## config.mk

```make
export PLATFORM = asap7
export DESIGN_NAME = piso_shifter
export DESIGN_NICKNAME = d
export VERILOG_FILES = /design/src/rtl/piso_shifter.sv
export SDC_FILE = /design/constraint.sdc
export NUM_CORES = 1
export LEC_CHECK = 0
export ABC_AREA = 1
export BUFFER_PORTS_ARGS = -buffer_cell BUFx4_ASAP7_75t_R
export CORE_MARGIN = 1
export CORE_UTILIZATION = 49
export CORNER = TC
export CTS_CLUSTER_DIAMETER = 40
export DETAILED_ROUTE_END_ITERATION = 12
export PLACE_DENSITY_LB_ADDON = 0.05
export SLEW_MARGIN = 5
export SYNTH_ARGS = -nofsm -noshare
export SYNTH_HDL_FRONTEND = slang
export SYNTH_SLANG_ARGS = --single-unit
```

## constraint.sdc

```tcl
# times in ps, capacitances in fF
create_clock -name clk -period 200 [get_ports clk]
set_input_delay 30 -clock clk [delete_from_list [all_inputs] [get_ports clk]]
set_output_delay 30 -clock clk [all_outputs]
set_load 1 [all_outputs]
```

## src/rtl/piso_shifter.sv

```systemverilog
// Parallel-in serial-out shifter.
// Captures a WIDTH-bit word when idle and streams it MSB first on Q.
// A shift enable can pause a word in flight, and a one-cycle done pulse
// follows the last bit.
module piso_shifter #(
  parameter int WIDTH = 8
) (
  input  logic             clk,
  input  logic             rst_n,
  input  logic [WIDTH-1:0] D,
  input  logic             load,
  input  logic             enable,
  output logic             ready,
  output logic             busy,
  output logic             Q,
  output logic             not_Q,
  output logic             done
);

  // Counter just wide enough to hold WIDTH-1, which is the largest count it loads.
  localparam int CW = (WIDTH > 2) ? $clog2(WIDTH) : 1;

  typedef enum logic [1:0] {
    IDLE  = 2'd0,
    SHIFT = 2'd1,
    DONE  = 2'd2
  } state_t;

  state_t           state, state_nxt;
  logic [WIDTH-1:0] shreg, shreg_nxt;
  logic [CW-1:0]    cnt, cnt_nxt;
  logic             q_reg, q_nxt;
  logic             busy_reg, busy_nxt;
  logic             done_reg, done_nxt;

  // State, data and registered outputs; reset clears everything immediately.
  always_ff @(posedge clk or negedge rst_n) begin
    if (!rst_n) begin
      state    <= IDLE;
      shreg    <= '0;
      cnt      <= '0;
      q_reg    <= 1'b0;
      busy_reg <= 1'b0;
      done_reg <= 1'b0;
    end else begin
      state    <= state_nxt;
      shreg    <= shreg_nxt;
      cnt      <= cnt_nxt;
      q_reg    <= q_nxt;
      busy_reg <= busy_nxt;
      done_reg <= done_nxt;
    end
  end

  // Next-state logic.
  // Every register holds its value by default, so a paused SHIFT needs no extra code.
  always_comb begin
    state_nxt = state;
    shreg_nxt = shreg;
    cnt_nxt   = cnt;
    q_nxt     = q_reg;
    busy_nxt  = busy_reg;
    done_nxt  = done_reg;

    case (state)
      IDLE: begin
        q_nxt    = 1'b0;
        busy_nxt = 1'b0;
        done_nxt = 1'b0;
        if (load) begin
          shreg_nxt = D;
          q_nxt     = D[WIDTH-1];
          cnt_nxt   = CW'(WIDTH - 1);
          busy_nxt  = 1'b1;
          state_nxt = SHIFT;
        end
      end

      SHIFT: begin
        if (enable) begin
          if (cnt == '0) begin
            state_nxt = DONE;
            q_nxt     = 1'b0;
            busy_nxt  = 1'b0;
            done_nxt  = 1'b1;
          end else begin
            shreg_nxt = {shreg[WIDTH-2:0], 1'b0};
            q_nxt     = shreg[WIDTH-2];
            cnt_nxt   = cnt - CW'(1);
          end
        end
      end

      DONE: begin
        state_nxt = IDLE;
        q_nxt     = 1'b0;
        busy_nxt  = 1'b0;
        done_nxt  = 1'b0;
      end

      default: begin
        state_nxt = IDLE;
        q_nxt     = 1'b0;
        busy_nxt  = 1'b0;
        done_nxt  = 1'b0;
      end
    endcase
  end

  assign Q     = q_reg;
  assign not_Q = ~q_reg;
  assign busy  = busy_reg;
  assign done  = done_reg;
  assign ready = (state == IDLE);

endmodule

```

==> summary.txt, run 1 <==
Detailed-route wire length per cell - 1.348 um
Crit path top cell by count - NAND2x2
Die H - 7.584 um
Routed length on M3 - 135 um
Failing checks - negative setup slack
Vias/cell - 5.232
Largest Register - shreg
Regs by FF count - shreg: 7 flops, cnt: 3 flops, state: 2 flops
Crit path buf inv count - 3
R2r startpoint - state[0]$_DFFE_PN0P_
Mean Syn Cell Area - 0.1498 um2
Post-layout net count - 171
First-pass GRT wire length - 464 um
Vias in the first global route - 1075
Design internal power - 0.0003487 W
Leak - 15.90 nW
Logic pwr share - 66.9%
Hold Crit Class - primary input to asynchronous set/reset pin
Final hold violation count - 0
H-tree levels - 1
Cells after synthesis - 102
Power share of the clock group - 7.7%
Power Dens Cells - 30010 mW/mm2
Drt total wl - 267 um
Setup Skew - 3.617 ps
Clk buf depth - 2
DRT iter0 DRCs - 1
Multi-input logic area - 8.427 um2
Final Cycle Share - 112.0%
Commonest cells post-synth - OAI21x1, DFFASRHQNx1, NAND2x1
Skew-Pair Late Insertion Delay - 43 ps
Core Area - 29.74 um2
Dpl cells - 188
Post-route ant nets - 0
Worst-path clk slew - 28 ps
Worst R2R Setup Slack - -24 ps
IO Port Bufs - 16
Pin count of the biggest net entering global routing - 16
Worst EP required - 225 ps
Tot GR Track Use - 6.337%
DRT Pass-1 Iters - 2
Cell Area, Synth - 15.28 um2
Fin. max-slew vios - 0
Warnings, synthesis - 1
Total power - 0.0006340 W
Sequential-to-total area share from yosys stat - 37.21%
Root Buffer - BUFx2
CP Launch Type - flip-flop
Area leader, netlist - DFFASRHQNx1
Fraction of layout cells with a size suffix above 1 - 39.24%
Switching power - 0.0002853 W
CTS tree - built
Slew margin rel. - 79.58%
Starting density of the core - 51.37%
Fill count - 177
Worst-path cell chain - BUFx6f > INVx6 > NAND2x2 > INVx3 > NAND2x2 > NAND3x1 > NAND2x1
DR WL M4 - 19 um
CP max stage cell - DFFASRHQNx1
Clock sinks - 15
Type of the worst setup path - flip-flop to flip-flop
Via count - 1036
Sequential share of power - 25.4%
Grt ovf - 0
R2R cell count - 7
Worst path top cell family by delay - simple AND/OR/NAND/NOR gates
Ys flop type - DFFASRHQNx1
FP Rows - 20
Worst-margin pin slew - 65.34 ps
Ys async rst share - 100.0%
Worst Setup End Kind - flip-flop
Setup ws final - -23.97 ps
Area delta synth->final - 38.26%
Ports - 17
Tmin final - 224.0 ps
Most common cell in the synthesized netlist - OAI21x1
Die X - 7.584 um
Status - finished, violations left
Antenna Cells - 0
Yosys cell types - 22
RSZ-0062 raised after global routing - yes
Placer congestion estimate - 0.4758
VDD IR max - 0.01706 V
Switching part of the total - 45.00%
FF-to-FF End - cnt[0]$_DFFE_PN0P_
Max incr delay on CP - 67 ps
CP max FO - 8
Max reg flops - 7
Top post-synthesis cells by area - DFFASRHQNx1, OAI21x1, NAND3x1
Yosys reg bits - 15
Top cell type's share of synthesized area - 37.21%
FF+latch area - 5.686 um2
Fmax - 4465 MHz
DP HPWL - 213.9 um
Max-cap violation count - 0
DRC - 0
Top Layer Used - M5
Finished Layout Cells - 198
Clock buffer count from CTS - 3
Endpoints failing setup - 13
M2 Routed Length - 101 um
Die ar. - 57.52 um2
Arrival time of the worst setup path - 249 ps
## metrics by stage
stage	area, um2	util (%)	setup TNS (ps)	hold WS, ps	setup slack, ps
floorplan	15.86	-	-153.5	8.837	-18.65
global placement	19.89	66.86	-207.0	37.60	-26.07
detailed placement	19.89	66.86	-237.3	37.90	-27.02
CTS	20.69	69.56	-254.3	1.327	-25.96
global route	21.13	71.03	-335.5	1.027	-32.24
finish	21.13	71.03	-230.1	1.397	-23.97
## timing repair
item / CTS / global route
pin swaps: 3 / 4
endpoints found under the setup margin: 14 / 14
cloned: 1 / 0
endpoints found under the hold margin: 15 / 0
setup buffers: 2 / 2
hold buffers: 1 / 0
resized for setup: 5 / 4
## layer usage
layer	vias to the layer above	global-route usage [%]
M1	420	-
M2	561	14.52
M3	44	12.87
M4	11	1.354
M5	0	2.256
M6	0	0
M7	-	0
## kinds of logic (layout without fill, tap and decap cells)
| kind of cell | count (synthesis) | in the layout | share of synthesized area, % |
|---|---|---|---|
| flip-flops | 15 | 15 | 37.21 |
| buffers and inverters | 20 | 61 | 9.924 |
| other | 1 | 15 | 0.2863 |
| XOR/XNOR | 1 | 1 | 1.050 |
| AO/OA/AOI/OAI | 26 | 26 | 19.47 |
| AND/OR/NAND/NOR | 39 | 40 | 32.06 |
## cells in the final DEF (no fill, tap or decap)
| cell type | Yosys | layout |
|---|---|---|
| DFFASRHQNx1 | 15 | 15 |
| XOR2x2 | 1 | 1 |
| NOR3x2 | 1 | 2 |
| BUFx2 | 0 | 5 |
| OR3x1 | 2 | 2 |
| NOR2x2 | 3 | 4 |
| INVx3 | 1 | 3 |
| AND2x4 | 0 | 2 |
| AO21x1 | 2 | 2 |
| AND2x2 | 3 | 1 |
| BUFx6f | 0 | 5 |
| BUFx3 | 0 | 19 |
| BUFx4 | 0 | 15 |
| NAND3x1 | 9 | 9 |
| INVx6 | 1 | 1 |
| NOR2x1 | 2 | 2 |
| OAI21x1 | 22 | 22 |
| AOI21x1 | 2 | 2 |
| INVx1 | 13 | 13 |
| NAND2x1 | 14 | 14 |
| NAND3x2 | 1 | 1 |
| TIEHIx1 | 1 | 15 |
| NAND2x2 | 3 | 3 |
## power by group through the flow
stage,Clock [W],Combinational (W),Sequential (W)
after floorplan,0,0.000298,0.000161
after global placement,0,0.000391,0.000163
after detailed placement,0,0.000394,0.000163
after CTS,0.0000498,0.000412,0.000161
after global routing,0.0000518,0.000446,0.000164
final,0.0000486,0.000424,0.000161
## worst max path at each step
| stage | start | end | slack [ps] | depth (start not counted) |
|---|---|---|---|---|
| 6_report | state[0]$_DFFE_PN0P_ | cnt[0]$_DFFE_PN0P_ | -24 | 7 |
| 4_1_cts | state[0]$_DFFE_PN0P_ | cnt[0]$_DFFE_PN0P_ | -26 | 8 |
| 5_1_grt | state[0]$_DFFE_PN0P_ | cnt[0]$_DFFE_PN0P_ | -32 | 7 |
| 3_3_place_gp | state[1]$_DFFE_PN0P_ | shreg[0]$_DFFE_PN0P_ | -26 | 6 |
| 3_5_place_dp | state[0]$_DFFE_PN0P_ | cnt[0]$_DFFE_PN0P_ | -27 | 7 |
| 2_1_floorplan | state[0]$_DFFE_PN0P_ | shreg[0]$_DFFE_PN0P_ | -19 | 7 |
## cell type report
class / count / share of cell area [%]
multi-input cells: 67 / 39.89
flip-flops and latches: 15 / 26.92
repair buffers: 40 / 18.91
well taps: 40 / 5.521
inverters: 17 / 4.279
clock buffers: 4 / 1.380
tie cells: 15 / 3.106
(Power assumes the default switching activity.)
==> inputs of run 2 (changes only) <==
--- a/config.mk
+++ b/config.mk
@@ -13,6 +13,7 @@
 export CTS_CLUSTER_DIAMETER = 40
 export DETAILED_ROUTE_END_ITERATION = 12
 export PLACE_DENSITY_LB_ADDON = 0.05
+export RECOVER_POWER = 25
 export SLEW_MARGIN = 5
 export SYNTH_ARGS = -nofsm -noshare
 export SYNTH_HDL_FRONTEND = slang
==> summary.txt, run 2 (synthesized netlist as in run 1, its figures left out) <==
Hold WS - 4.017 ps
GRT M3 Usage - 12.87%
RSZ-0062 raised after global routing - yes
Fill count - 178
Endpoints failing setup - 13
DRT Pass-1 Iters - 2
Drt total wl - 267 um
Clock sinks - 15
Worst path top cell family by delay - simple AND/OR/NAND/NOR gates
Worst-path cell chain - BUFx6f > INVx6 > NAND2x2 > INVx3 > NAND2x2 > NAND3x1 > NAND2x1
Tmin final - 224.0 ps
Power Dens Cells - 30040 mW/mm2
Skew-Pair Late Insertion Delay - 43 ps
Finished Layout Cells - 198
Worst R2R Setup Slack - -24 ps
Root Buffer - BUFx2
Final hold violation count - 0
CP max FO - 8
Layer carrying the most global-route usage - M2
Type of the worst setup path - flip-flop to flip-flop
DRT iter0 DRCs - 8
Worst-margin pin slew - 67.81 ps
Commonest non-fill, non-tap cell in the layout - OAI21x1
Crit path top cell by count - NAND2x2
Final Cycle Share - 112.0%
Die X - 7.584 um
FF-to-FF End - cnt[0]$_DFFE_PN0P_
Tot GR Track Use - 6.337%
Max incr delay on CP - 67 ps
Vias/cell - 5.242
CTS tree - built
Worst Setup End Kind - flip-flop
Grt ovf - 0
First-pass GRT wire length - 464 um
Die H - 7.584 um
Area delta synth->final - 38.07%
Largest Register - shreg
CP max stage cell - DFFASRHQNx1
Core Area - 29.74 um2
Regs by FF count - shreg: 7 flops, cnt: 3 flops, state: 2 flops
Setup ws final - -23.95 ps
Antenna Cells - 0
M2 global-route usage - 14.52%
Max reg flops - 7
DP HPWL - 213.9 um
Status - finished, violations left
Most used cells in the layout excluding fill and tap cells - OAI21x1, BUFx3, DFFASRHQNx1, TIEHIx1
H-tree levels - 1
Placer congestion estimate - 0.4758
Worst-path clk slew - 28 ps
Worst EP required - 225 ps
Slew margin rel. - 78.81%
Fin. max-slew vios - 0
Final instance area - 21.10 um2
IO Port Bufs - 16
Hold Crit Class - primary input to asynchronous set/reset pin
FP Rows - 20
Placed inst area - 19.89 um2
Leak - 15.84 nW
Vias in the first global route - 1075
R2R cell count - 7
Fmax - 4465 MHz
M4 usage - 1.354%
DRC - 0
Arrival time of the worst setup path - 249 ps
Multi-input logic area - 8.427 um2
Setup Skew - 3.616 ps
Pin count of the biggest net entering global routing - 16
Failing checks - negative setup slack
Detailed-route wire length per cell - 1.348 um
Clock buffer count from CTS - 3
Ports - 17
Max-cap violation count - 0
Post-layout net count - 171
Dpl cells - 188
FF+latch area - 5.686 um2
Starting density of the core - 51.37%
Die ar. - 57.52 um2
VDD IR max - 0.01706 V
Fraction of layout cells with a size suffix above 1 - 39.24%
CP Launch Type - flip-flop
Via count - 1038
Clk buf depth - 2
Crit path buf inv count - 3
R2r startpoint - state[0]$_DFFE_PN0P_
Post-route ant nets - 0
-- run 2: cell count changes in the layout (fill, tap and decap cells not counted) --
cell and change:
BUFx4 -1, BUFx2 +1
-- run 2: routing by layer --
layer / wire length, um / part of all wire (%)
M5: 10 / 3.7
M6: 0 / 0
M3: 133 / 50
M7: 0 / 0
M4: 20 / 7.5
M2: 102 / 38
-- run 2: cell type report --
cell class                      instances  area share, %
Tap cell                               40          5.529
Timing Repair Buffer                   40          18.80
Inverter                               17          4.285
Clock buffer                            4          1.382
Multi-Input combinational cell         67          39.94
Sequential cell                        15          26.95
Tie cell                               15          3.110
-- run 2: what timing repair did --
action | in CTS | in global routing
endpoints found under the hold margin | 15 | 0
pin swaps | 3 | 4
hold buffers | 1 | 0
setup endpoints to repair | 14 | 14
cloned | 1 | 0
gates resized for setup | 5 | 4
setup buffers | 2 | 2
-- run 2: power by group --
group	total, W	switching [W]	internal [W]	leakage [nW]
Clock	0.0000486	0.0000283	0.0000204	0.273
Combinational	0.000424	0.000230	0.000194	13.1
Sequential	0.000161	0.0000268	0.000134	2.48
-- run 2: stage by stage --
stage	setup TNS, ps	total power, W	setup slack (ps)	utilization, %
after floorplan	-153.5	0.0004590	-18.65	-
after global placement	-207.0	0.0005535	-26.07	66.86
after detailed placement	-237.3	0.0005578	-27.02	66.86
after CTS	-254.3	0.0006231	-25.96	69.56
after global routing	-335.5	0.0006614	-32.24	70.93
final	-229.9	0.0006337	-23.95	70.93
-- run 2: worst max path at each step --
stage / cells past startpoint / startpoint / slack (ps) / endpoint
6_report: 7 / state[0]$_DFFE_PN0P_ / -24 / cnt[0]$_DFFE_PN0P_
5_1_grt: 7 / state[0]$_DFFE_PN0P_ / -32 / cnt[0]$_DFFE_PN0P_
4_1_cts: 8 / state[0]$_DFFE_PN0P_ / -26 / cnt[0]$_DFFE_PN0P_
3_5_place_dp: 7 / state[0]$_DFFE_PN0P_ / -27 / cnt[0]$_DFFE_PN0P_
3_3_place_gp: 6 / state[1]$_DFFE_PN0P_ / -26 / shreg[0]$_DFFE_PN0P_
2_1_floorplan: 7 / state[0]$_DFFE_PN0P_ / -19 / shreg[0]$_DFFE_PN0P_
-- run 2: worst register-to-register path, delay by kind of cell, from the launching register on --
kind,cells,stage delay (ps)
AND/OR/NAND/NOR,4,87
flip-flops,1,67
buffers and inverters,3,52
